**config.mk**
```make
export PLATFORM = asap7
export DESIGN_NAME = ext_pipe_unit
export DESIGN_NICKNAME = d
export VERILOG_FILES = /design/src/rtl/ext_pipe_unit.sv
export SDC_FILE = /design/constraint.sdc
export NUM_CORES = 1
export LEC_CHECK = 0
export BUFFER_PORTS_ARGS = -buffer_cell BUFx2_ASAP7_75t_R
export CORE_ASPECT_RATIO = 0.6
export CORE_MARGIN = 1.5
export CORE_UTILIZATION = 56
export CORNER = BC
export CTS_CLUSTER_DIAMETER = 50
export DETAILED_ROUTE_END_ITERATION = 8
export GPL_TIMING_DRIVEN = 0
export PLACE_DENSITY = 0.81
export SLEW_MARGIN = 5
export SYNTH_ARGS = -nofsm -noshare
export SYNTH_HDL_FRONTEND = slang
export SYNTH_SLANG_ARGS = --single-unit
export TNS_END_PERCENT = 1
```
**constraint.sdc**
```tcl
# times in ps, capacitances in fF
create_clock -name clk -period 225 [get_ports clk]
set_clock_uncertainty 20 [all_clocks]
set_input_delay 22.5 -clock clk [delete_from_list [all_inputs] [get_ports clk]]
set_output_delay 22.5 -clock clk [all_outputs]
set_load 5 [all_outputs]
```
**src/rtl/ext_pipe_unit.sv**
```systemverilog
// Sign/zero extender feeding a DEPTH-entry FIFO, with valid/ready handshakes on both sides.
// Optional pop counter output xfer_cnt is enabled by defining EXT_CNT_EN.
module ext_pipe_unit #(
  parameter int unsigned IN_W  = 12,
  parameter int unsigned OUT_W = 32,
  parameter int unsigned DEPTH = 2
) (
  input  logic                           clk,
  input  logic                           rst_n,
  input  logic                           in_valid,
  output logic                           in_ready,
  input  logic [IN_W-1:0]                in_data,
  input  logic [1:0]                     in_mode,
  output logic                           out_valid,
  input  logic                           out_ready,
  output logic [OUT_W-1:0]               out_data,
  output logic                           out_neg,
  output logic [$clog2(DEPTH+1)-1:0]     level
`ifdef EXT_CNT_EN
  ,
  output logic [15:0]                    xfer_cnt
`endif
);

  localparam int unsigned LVL_W = $clog2(DEPTH + 1);
  localparam int unsigned PTR_W = $clog2(DEPTH);
  localparam int unsigned PAD_W = OUT_W - IN_W;

  logic [OUT_W-1:0] mem_q [DEPTH];
  logic [OUT_W-1:0] mem_d [DEPTH];
  logic [PTR_W-1:0] wr_ptr_q, wr_ptr_d;
  logic [PTR_W-1:0] rd_ptr_q, rd_ptr_d;
  logic [LVL_W-1:0] level_q, level_d;
  logic [OUT_W-1:0] sext;
  logic [OUT_W-1:0] ext_val;
  logic             push;
  logic             pop;

  // Extension happens on the push side so the FIFO stores final results.
  always_comb begin
    sext    = {{PAD_W{in_data[IN_W-1]}}, in_data};
    ext_val = '0;
    case (in_mode)
      2'b00:   ext_val = {{PAD_W{1'b0}}, in_data};
      2'b01:   ext_val = sext;
      2'b10:   ext_val = {in_data, {PAD_W{1'b0}}};
      default: ext_val = {sext[OUT_W-2:0], 1'b0};
    endcase
  end

  // Full/empty come from the registered level only; out_ready never gates in_ready.
  assign in_ready  = rst_n & (level_q != LVL_W'(DEPTH));
  assign out_valid = (level_q != '0);
  assign out_data  = out_valid ? mem_q[rd_ptr_q] : '0;
  assign out_neg   = out_valid & mem_q[rd_ptr_q][OUT_W-1];
  assign level     = level_q;

  assign push = in_valid & in_ready;
  assign pop  = out_valid & out_ready;

  always_comb begin
    mem_d    = mem_q;
    wr_ptr_d = wr_ptr_q;
    rd_ptr_d = rd_ptr_q;
    level_d  = level_q;
    if (push) begin
      mem_d[wr_ptr_q] = ext_val;
      wr_ptr_d        = wr_ptr_q + PTR_W'(1);
    end
    if (pop) begin
      rd_ptr_d = rd_ptr_q + PTR_W'(1);
    end
    level_d = level_q + LVL_W'(push) - LVL_W'(pop);
  end

  always_ff @(posedge clk) begin
    if (!rst_n) begin
      for (int i = 0; i < int'(DEPTH); i++) mem_q[i] <= '0;
      wr_ptr_q <= '0;
      rd_ptr_q <= '0;
      level_q  <= '0;
    end else begin
      mem_q    <= mem_d;
      wr_ptr_q <= wr_ptr_d;
      rd_ptr_q <= rd_ptr_d;
      level_q  <= level_d;
    end
  end

`ifdef EXT_CNT_EN
  logic [15:0] xfer_cnt_q, xfer_cnt_d;

  // Saturating count of completed output handshakes.
  always_comb begin
    xfer_cnt_d = xfer_cnt_q;
    if (pop && (xfer_cnt_q != 16'hFFFF)) xfer_cnt_d = xfer_cnt_q + 16'd1;
  end

  always_ff @(posedge clk) begin
    if (!rst_n) xfer_cnt_q <= '0;
    else        xfer_cnt_q <= xfer_cnt_d;
  end

  assign xfer_cnt = xfer_cnt_q;
`endif

endmodule
```
**asap7_excerpts/config.mk**
```make
# Some lines of asap7/config.mk
# A value set with ?= is a default, which the design's own settings replace.
export DONT_USE_CELLS          = *x1p*_ASAP7* *xp*_ASAP7*
export DONT_USE_CELLS          += SDF* ICG*
export PLACE_DENSITY ?= 0.60
export MIN_ROUTING_LAYER       ?= M2
export MIN_CLK_ROUTING_LAYER   ?= M4
export MAX_ROUTING_LAYER       ?= M7
```
**asap7_excerpts/tech.lef**
```lef
# Some lines of asap7/lef/asap7_tech_1x_201209.lef
LAYER M1
  TYPE ROUTING ;
  DIRECTION VERTICAL ;
  PITCH 0.036 ;
  WIDTH 0.018 ;
END M1
LAYER M2
  TYPE ROUTING ;
  DIRECTION HORIZONTAL ;
  WIDTH 0.018 ;
  PITCH 0.045 0.036 ;
END M2
LAYER M3
  TYPE ROUTING ;
  DIRECTION VERTICAL ;
  PITCH 0.036 ;
  WIDTH 0.018 ;
END M3
LAYER M4
  TYPE ROUTING ;
  DIRECTION HORIZONTAL ;
  PITCH 0.048 ;
  WIDTH 0.024 ;
END M4
LAYER M5
  TYPE ROUTING ;
  DIRECTION VERTICAL ;
  PITCH 0.048 ;
  WIDTH 0.024 ;
END M5
LAYER M6
  TYPE ROUTING ;
  DIRECTION HORIZONTAL ;
  PITCH 0.064 ;
  WIDTH 0.032 ;
END M6
LAYER M7
  TYPE ROUTING ;
  DIRECTION VERTICAL ;
  PITCH 0.064 ;
  WIDTH 0.032 ;
  TYPE ROUTING ;
  DIRECTION VERTICAL ;
END M7
# Some lines of asap7/lef/asap7sc7p5t_28_R_1x_220121a.lef
SITE asap7sc7p5t
  CLASS CORE ;
  SIZE 0.054 BY 0.270 ;
END asap7sc7p5t
```
**asap7_excerpts/setRC.tcl**
```tcl
# Some lines of asap7/setRC.tcl
# Resistance in kohm and capacitance in fF, per um of wire. Final timing uses extracted values instead.
set_layer_rc -layer M2 -resistance 4.62311E-02 -capacitance 1.84542E-01
set_layer_rc -layer M3 -resistance 3.63251E-02 -capacitance 1.53955E-01
set_layer_rc -layer M4 -resistance 2.03083E-02 -capacitance 1.89434E-01
set_layer_rc -layer M5 -resistance 1.93005E-02 -capacitance 1.71593E-01
set_layer_rc -layer M6 -resistance 1.18619E-02 -capacitance 1.76146E-01
set_layer_rc -layer M7 -resistance 1.25311E-02 -capacitance 1.47030E-01
set_wire_rc -signal -resistance 3.23151E-02 -capacitance 1.73323E-01
set_wire_rc -clock -resistance 5.13971E-02 -capacitance 1.44549E-01
```
**asap7_excerpts/cells.lib**
```liberty
/* Parts of the Liberty data used for synthesis and timing (excerpt, values as in the source). It
   holds, for a selection of cell families, the type with the most total area after synthesis. Some
   cells of the worst setup path after synthesis are included. Delay tables are given for some arcs
   of that path, cut to the rows and columns near its slews and loads. Where several tables fit an
   arc's edges, the slowest sets its delay; tables that set no delay on this path are left out. The
   other tables are samples, cut to their first index points. Units and nominal conditions, the same
   in each file, are given once. Other cells, attributes and tables are omitted. */
/* asap7/lib/NLDM/asap7sc7p5t_AO_RVT_FF_nldm_211120.lib.gz */
library (asap7sc7p5t_AO_RVT_FF_nldm_211120) {
  delay_model : table_lookup;
  capacitive_load_unit (1,ff);
  leakage_power_unit : "1pW";
  time_unit : "1ps";
  voltage_unit : "1V";
  nom_temperature : 0;
  nom_voltage : 0.77;
  operating_conditions (PVT_0P77V_0C) {
    process : 1;
    temperature : 0;
    voltage : 0.77;
  }
  power_lut_template (power_template_7x7_x1) {
    variable_1 : input_transition_time;
    variable_2 : total_output_net_capacitance;
  }
  cell (AO32x1_ASAP7_75t_R) {
    area : 0.11664;
    leakage_power () {
      value : 81.0493;
    }
    pin (Y) {
      direction : output;
      function : "(A1 * A2 * A3) + (B1 * B2)";
      internal_power () {
        related_pin : "B2";
        when : "(!A1 * !A2 * !A3 * B1)";
        rise_power (power_template_7x7_x1) {
          index_1 ("5, 10, 20");
          index_2 ("0.72, 1.44, 2.88");
          values ( \
            "0.130127, 0.134861, 0.140233", \
            "0.126424, 0.130827, 0.136158", \
            "0.122802, 0.124407, 0.130467" \
          );
        }
      }
    }
    pin (A1) {
      direction : input;
      capacitance : 0.555933;
    }
    pin (A2) {
      direction : input;
      capacitance : 0.469737;
    }
    pin (A3) {
      direction : input;
      capacitance : 0.517448;
    }
    pin (B1) {
      direction : input;
      capacitance : 0.485909;
    }
    pin (B2) {
      direction : input;
      capacitance : 0.443089;
    }
  }
}
/* asap7/lib/NLDM/asap7sc7p5t_INVBUF_RVT_FF_nldm_220122.lib.gz */
library (asap7sc7p5t_INVBUF_RVT_FF_nldm_211120) {
  lu_table_template (delay_template_7x7_x1) {
    variable_1 : input_net_transition;
    variable_2 : total_output_net_capacitance;
  }
  cell (BUFx2_ASAP7_75t_R) {
    area : 0.0729;
    pin (Y) {
      direction : output;
      function : "A";
      timing () {
        related_pin : "A";
        timing_sense : positive_unate;
        timing_type : combinational;
        cell_fall (delay_template_7x7_x1) {
          index_1 ("20, 40");
          index_2 ("1.44, 2.88, 5.76, 11.52");
          values ( \
            "18.1586, 20.3794, 24.1683, 31.066", \
            "22.9131, 25.2633, 29.1814, 36.1697" \
          );
        }
      }
    }
    pin (A) {
      direction : input;
      capacitance : 0.577042;
    }
  }
  cell (BUFx6f_ASAP7_75t_R) {
    area : 0.1458;
    pin (Y) {
      direction : output;
      function : "A";
      timing () {
        related_pin : "A";
        timing_sense : positive_unate;
        timing_type : combinational;
        cell_rise (delay_template_7x7_x1) {
          index_1 ("5, 10, 20");
          index_2 ("2.88, 5.76, 11.52");
          values ( \
            "11.1796, 12.8783, 15.8158", \
            "12.7552, 14.4453, 17.3573", \
            "15.2904, 17.0001, 19.9247" \
          );
        }
      }
    }
    pin (A) {
      direction : input;
      capacitance : 1.33316;
    }
  }
}
/* asap7/lib/NLDM/asap7sc7p5t_OA_RVT_FF_nldm_211120.lib.gz */
library (asap7sc7p5t_OA_RVT_FF_nldm_211120) {
  lu_table_template (delay_template_7x7_x1) {
    variable_1 : input_net_transition;
    variable_2 : total_output_net_capacitance;
  }
  cell (OA211x2_ASAP7_75t_R) {
    area : 0.11664;
    leakage_power () {
      value : 109.87;
    }
    pin (Y) {
      direction : output;
      function : "(A1 * B * C) + (A2 * B * C)";
      timing () {
        related_pin : "B";
        timing_sense : positive_unate;
        timing_type : combinational;
        when : "(A1 * A2 * C)";
        cell_fall (delay_template_7x7_x1) {
          index_1 ("5, 10, 20");
          index_2 ("2.88, 5.76, 11.52, 23.04");
          values ( \
            "28.4498, 33.0229, 40.6906, 54.6497", \
            "30.0301, 34.6137, 42.2793, 56.2518", \
            "33.1619, 37.7473, 45.4664, 59.4371" \
          );
        }
      }
    }
    pin (A1) {
      direction : input;
      capacitance : 0.541166;
    }
    pin (A2) {
      direction : input;
      capacitance : 0.570419;
    }
    pin (B) {
      direction : input;
      capacitance : 0.437017;
    }
    pin (C) {
      direction : input;
      capacitance : 0.447261;
    }
  }
}
/* asap7/lib/NLDM/asap7sc7p5t_SIMPLE_RVT_FF_nldm_211120.lib.gz */
library (asap7sc7p5t_SIMPLE_RVT_FF_nldm_250407) {
  lu_table_template (delay_template_7x7) {
    variable_1 : input_net_transition;
    variable_2 : total_output_net_capacitance;
  }
  cell (NAND2x1_ASAP7_75t_R) {
    area : 0.08748;
    cell_leakage_power : 73.0228;
    leakage_power () {
      value : 73.0228;
    }
    pin (Y) {
      direction : output;
      function : "(!A) + (!B)";
      timing () {
        related_pin : "A";
        timing_sense : negative_unate;
        timing_type : combinational;
        cell_fall (delay_template_7x7) {
          index_1 ("10, 20, 40");
          index_2 ("1.44, 2.88, 5.76");
          values ( \
            "8.19198, 11.166, 17.006", \
            "9.55224, 12.9468, 19.0134", \
            "11.3913, 15.4823, 22.4075" \
          );
        }
      }
    }
    pin (A) {
      direction : input;
      capacitance : 1.07898;
    }
    pin (B) {
      direction : input;
      capacitance : 1.08055;
    }
  }
}
/* asap7/lib/NLDM/asap7sc7p5t_SEQ_RVT_FF_nldm_220123.lib */
library (asap7sc7p5t_SEQ_RVT_FF_nldm_220123) {
  lu_table_template (delay_template_7x7) {
    variable_1 : input_net_transition;
    variable_2 : total_output_net_capacitance;
  }
  power_lut_template (passive_power_template_7x1) {
    variable_1 : input_transition_time;
  }
  cell (DFFHQNx1_ASAP7_75t_R) {
    area : 0.2916;
    leakage_power () {
      value : 150.698;
    }
    pin (QN) {
      direction : output;
      function : "IQN";
      timing () {
        related_pin : "CLK";
        timing_sense : non_unate;
        timing_type : rising_edge;
        cell_rise (delay_template_7x7) {
          index_1 ("5, 10, 20");
          index_2 ("0.72, 1.44");
          values ( \
            "33.7549, 37.0862", \
            "35.3278, 38.6193", \
            "37.8917, 41.225" \
          );
        }
      }
    }
    pin (CLK) {
      direction : input;
      capacitance : 0.52201;
      internal_power () {
        when : "(!D * !QN)";
        fall_power (passive_power_template_7x1) {
          index_1 ("5, 10, 20");
          values ( \
            "0.729938, 0.724046, 0.718802" \
          );
        }
      }
    }
    pin (D) {
      direction : input;
      capacitance : 0.62135;
    }
    ff (IQN,IQNN) {
      clocked_on : "CLK";
      next_state : "!D";
    }
  }
}
```
# Word level (Yosys, flattened, before mapping)

Index checks and enable logic that the tools add are counted.

Bits in registers: 68
Bits of input ports: 18
Output and inout port bits: 37
Word-level logic and storage cells: 32

Add/sub/neg operators: 4
$lt $le $gt $ge: 3
Equal/unequal tests: 3
Mux-type cells: 8
Bitwise logic cells: 6
Reduce and logical (&&, ||, !) cells: 3

Operator list:

| cell                                                 | count |
|---|---|
| 2-to-1 mux 32 bit                                    | 5 |
| case mux 32 bit (3 select lines)                     | 1 |
| bitwise mux 64 bit                                   | 1 |
| demux 32 bit (select 1 bit)                          | 1 |
| bitwise AND 1 bit                                    | 4 |
| >= comparator 2 bit (second input constant)          | 2 |
| inverter 1 -> 2 bit                                  | 2 |
| adder 1 bit (second input constant)                  | 2 |
| adder 2 x 1 -> 2 bit                                 | 1 |
| equality test 2 x 1 -> 1 bit (second input constant) | 1 |
| equality test 2 bit (second input constant)          | 1 |
| zero test 2 bit                                      | 1 |
| < comparator 2 x 1 -> 1 bit (second input constant)  | 1 |
| != test 2 bit (second input constant)                | 1 |
| nonzero test 2 bit                                   | 1 |
| subtractor 2 x 1 -> 2 bit                            | 1 |
| logical AND 1 bit                                    | 1 |

# Longest topological paths before layout

Depth in word-level cells: 6
Depth in mapped cells: 6
Mapped depth without buffers: 4

# Worst setup path before layout

Ideal clock, no wire load.

Path kind: register -> output
Start point: register level_q[1], in the netlist level[1]
End point: output port out_data[13]
Arrival: 160.5 ps
Data required time: 182.5 ps
Path slack: 22.0 ps
Stages on the path, launching flop included: 6
Buffers on the path: 3
Cells stage by stage: DFFHQNx1 > BUFx6f > NAND2x1 > BUFx2 > OA211x2 > BUFx2

Longest elaborated chain between the ends: 2

Ends and longest elaborated chain:

| element                  | line | source |
|---|---|---|
| start: declaration       | 33   | `logic [LVL_W-1:0] level_q, level_d;` |
| start signal: assignment | 86   | `level_q <= level_d;` |
| nonzero test 2 bit       | 53   | `assign out_valid = (level_q != '0);` |
| 2-to-1 mux 32 bit        | 54   | `assign out_data = out_valid ? mem_q[rd_ptr_q] : '0;` |
| end: declaration         | 16   | `output logic [OUT_W-1:0] out_data,` |

No other way between the ends.

# Worst setup path after layout

Start point: register rd_ptr_q
End point: output port out_data[17]

Longest elaborated chain between the ends: 5

Ends and longest elaborated chain:

| element                                               | line | source |
|---|---|---|
| start: declaration                                    | 32   | `logic [PTR_W-1:0] rd_ptr_q, rd_ptr_d;` |
| start signal: assignment                              | 85   | `rd_ptr_q <= rd_ptr_d;` |
| inverter 1 -> 2 bit (not written as such)             | 54   |  |
| 2-to-1 mux 32 bit (not written as such) (3 in series) | 54   |  |
| 2-to-1 mux 32 bit                                     | 54   |  |

No other way between the ends. The select of a mux whose other input is x is not followed.

# Use of the excerpt's cells after synthesis

Cells by type:

| cell                          | count | total area (sq um) |
|---|---|---|
| DFFHQNx1                      | 54    | 15.746 |
| AO32x1                        | 44    | 5.132 |
| OA211x2                       | 28    | 3.266 |
| NAND2x1                       | 32    | 2.799 |
| BUFx2                         | 30    | 2.187 |
| BUFx6f                        | 6     | 0.875 |
| types not in the excerpt (14) | 113   | 8.471 |
| all cells                     | 307   | 38.477 |

# Worst setup path after synthesis, arc by arc

Ideal clock, no wire load.

Path kind: register -> output
Launch clock arrival: 0.0 ps

Arcs:

| cell     | pins    | transitions | slew at the input (ps) | fanout | output load (fF) | cell delay (ps) | arrival at the output (ps) |
|---|---|---|---|---|---|---|---|
| DFFHQNx1 | CLK->QN | rise->rise  | 0.0                    | 1      | 1.33             | 35.1            | 35.1 |
| BUFx6f   | A->Y    | rise->rise  | 16.7                   | 7      | 8.43             | 17.5            | 52.6 |
| NAND2x1  | A->Y    | rise->fall  | 12.0                   | 10     | 5.46             | 16.8            | 69.4 |
| BUFx2    | A->Y    | fall->fall  | 31.9                   | 10     | 4.30             | 25.2            | 94.6 |
| OA211x2  | B->Y    | fall->fall  | 14.5                   | 8      | 9.04             | 40.4            | 135.0 |
| BUFx2    | A->Y    | fall->fall  | 29.5                   | 1      | 5.00             | 25.5            | 160.5 |

Arrival: 160.5 ps
Data required time: 182.5 ps
Path slack: 22.0 ps

==> impl_metrics.yaml <==
critical_path:
  crit_path_start_kind: "flip-flop"
  max_stage_delay_ps: 38
  critical_path.slowest_cell: "DFFHQNx1"
  crit_path_end_kind: "output pin"
  arrival_ps: 193
  crit_family: "buffers and inverters"
  path_cells: "BUFx3, BUFx6f, NAND2x1, OA211x2, BUFx3, BUFx6f"
  path_buf_inv: 4
  reg2reg_from: "level[1]"
  r2r_setup_slack_ps: 35
  worstSetupPathType: "flip-flop to output pin"
  cp.required_ps: 183
  critPathMaxFanout: 8
  cp-startpoint: "rd_ptr_q"
hold_path:
  holdCritPathClass: "input port to flip-flop"
  worstHoldStart: "in_mode[1]"
place:
  placed_area_um2: 43.8
  portBuffers: 54
  gp_congestion: 0.542
  pre_cts_slack_ps: -1.47
  dp_hpwl_um: 662
yosys:
  synth_seq_cells: 54
  async_flop_share: 0
  synth_area_leaders: "DFFHQNx1 41%, AO32x1 13%, OA211x2 8.5%, NAND2x1 7.3%, INVx1 5.9%"
  synthCells: 307
  yosysSeqAreaShare: 0.409
  ys.flop_type: "DFFHQNx1"
  syn_avg_cell_area_um2: 0.125
  syn_nets: 325
  synth.distinct_cells: 20
  syn-cell-area_um2: 38.5
  yosysWarningCount: 1
  yosysTopAreaCellShare: 0.409
  synth_largest_area_cell: "DFFHQNx1"
clock_network:
  h-tree-depth: 2
  cts-root-buf: "BUFx4"
  insertion_delay_ps: 46
  cts_tree: "done"
  cts_buffer_depth: 2
  cts.clk_slew.worst_paths_ps: 25
  clock-sinks: 54
  cts_buffers: 5
status:
  violations: "negative setup slack"
  outcome: "finished with violations"
routing:
  via_per_inst: 7.25
  wl_m4_um: 143
  via_count: 3256
  wirelength_um: 896
  drt-m2-wl_um: 351
  drc: 0
  dr.pass1.iters: 4
  wl_per_cell_um: 2.00
  ant_nets: 0
  wl_m3_um: 370
  drt_iter0_drc: 97
power_and_ir_drop:
  p_switching_w: 0.000250
  p_int_w: 0.000669
  seqPwrFrac: 0.430
  switching_share: 0.272
  clkPwrFrac: 0.323
  pwr_density_cell_nw_per_um2: 18400
  combPwrFrac: 0.247
  vdd_drop_max_uv: 13300
  p_leak_nw: 34.5
sta:
  max-slew-margin-rel: 0.889
  fmax_mhz: 4240
  drv_slew: 0
  setup_slack_ps: -10.6
  finalSetupViolCount: 30
  worst_slew_pin_slew_ps: 35.5
  final_hold_viol_count: 0
  timing.final.crit_share: 1.05
  min_period_ps: 236
  rsz0062_at_grt: "yes"
die:
  initial_core_util: 0.582
  core_um2: 66.1
  fp.dieH_um: 9.42
  die_area_um2: 129
  pin_count: 55
  num_rows: 23
  die_w_um: 13.7
global_route:
  grt_overflow: 0
  grt_pass1_vias: 2935
  grt_pass1_wl_um: 1420
  track_usage: 0.0845
  grt_start_max_net_pins: 18
finish:
  syn_to_final_growth_pct: 30.2
  multi_input_area_um2: 17.2
  seq_area_um2: 15.8
  nFillCells: 308
  final_cell_mix: "66 x BUFx2, 53 x DFFHQNx1, 52 x INVx1"
  drive_gt1_frac: 0.454
  final_cell_area_um2: 50.1
  antenna_cells: 0
  fin_nets: 420
  final_common_cell: "BUFx2"
flow_run:
  maxCapViolations: 0
-- tightest hold or removal path, cell delays in order --
cell and delay (ps):
BUFx2 12, OA21x2 18, AND3x1 11, OA21x2 16
-- cell usage after synthesis (3+ instances only) --
master,instances
OA21x2,12
INVx1,52
NAND2x1,32
AOI21x1,4
AND2x2,5
OR3x1,3
DFFHQNx1,54
AO21x1,12
BUFx2,30
AO22x1,11
NOR2x1,4
AND3x1,5
AO32x1,44
BUFx6f,6
OA211x2,28
-- final timing paths --
kind / to / depth (start not counted)
setup / recovery: out_data[17] / 6
hold / removal: mem_q[63] / 4
setup reg to reg: mem_q[0] / 7
hold reg to reg: mem_q[10] / 2
-- layout make-up --
class,count,area share
multi-input cells,162,0.343
flip-flops and latches,54,0.315
well taps,46,0.0268
inverters,54,0.0489
clock buffers,7,0.0276
clock inverters,1,0.00146
repair buffers,88,0.167
plain buffers,37,0.0707
-- kinds of logic (layout without fill, tap and decap cells) --
logic type	after synthesis	count (layout)	share of synthesized area
AOI/OAI and AO/OA	111	111	0.327
buffers and inverters	91	187	0.146
DFF	54	54	0.409
and+or+nand+nor	50	50	0.114
xor gates and xnor gates	1	1	0.00417
-- state kept, by name (all words and copies together), names as in the netlist --
name,cells
rd_ptr_q,1
level,2
mem_q,50
wr_ptr_q,1
-- power by group through the flow --
stage / clock network, W / registers [W] / logic (W)
6_report: 0.000297 / 0.000395 / 0.000227
5_1_grt: 0.000306 / 0.000396 / 0.000235
4_1_cts: 0.000297 / 0.000395 / 0.000220
3_5_place_dp: 0 / 0.000410 / 0.000187
3_3_place_gp: 0 / 0.000410 / 0.000186
2_1_floorplan: 0 / 0.000409 / 0.000144
-- through the flow --
stage,util,hold WS [ps],power (W),cells,TNS [ps]
after floorplan,-,13.8,0.000553,307,0
after global placement,0.662,21.8,0.000596,407,0
after detailed placement,0.662,22.4,0.000597,407,-7.64
after CTS,0.747,1.24,0.000912,447,-118
after global routing,0.758,1.40,0.000937,449,-336
final,0.758,1.53,0.000919,449,-150
-- metal layers --
metal	global-route usage	part of all wire	up-vias
M5	0.0227	0.036	0
M2	0.210	0.39	1668
M7	0	0	-
M1	-	-	1267
M4	0.0333	0.16	30
M6	0	0	0
M3	0.146	0.41	291
-- what timing repair did --
action,CTS,global route
pin swaps,2,1
setup buffers,8,2
gates resized for setup,77,21
gates cloned,0,0
hold buffers,24,0
endpoints found under the setup margin,34,31
hold endpoints to repair,53,0
No activity file was read; power rests on OpenSTA's default activity.
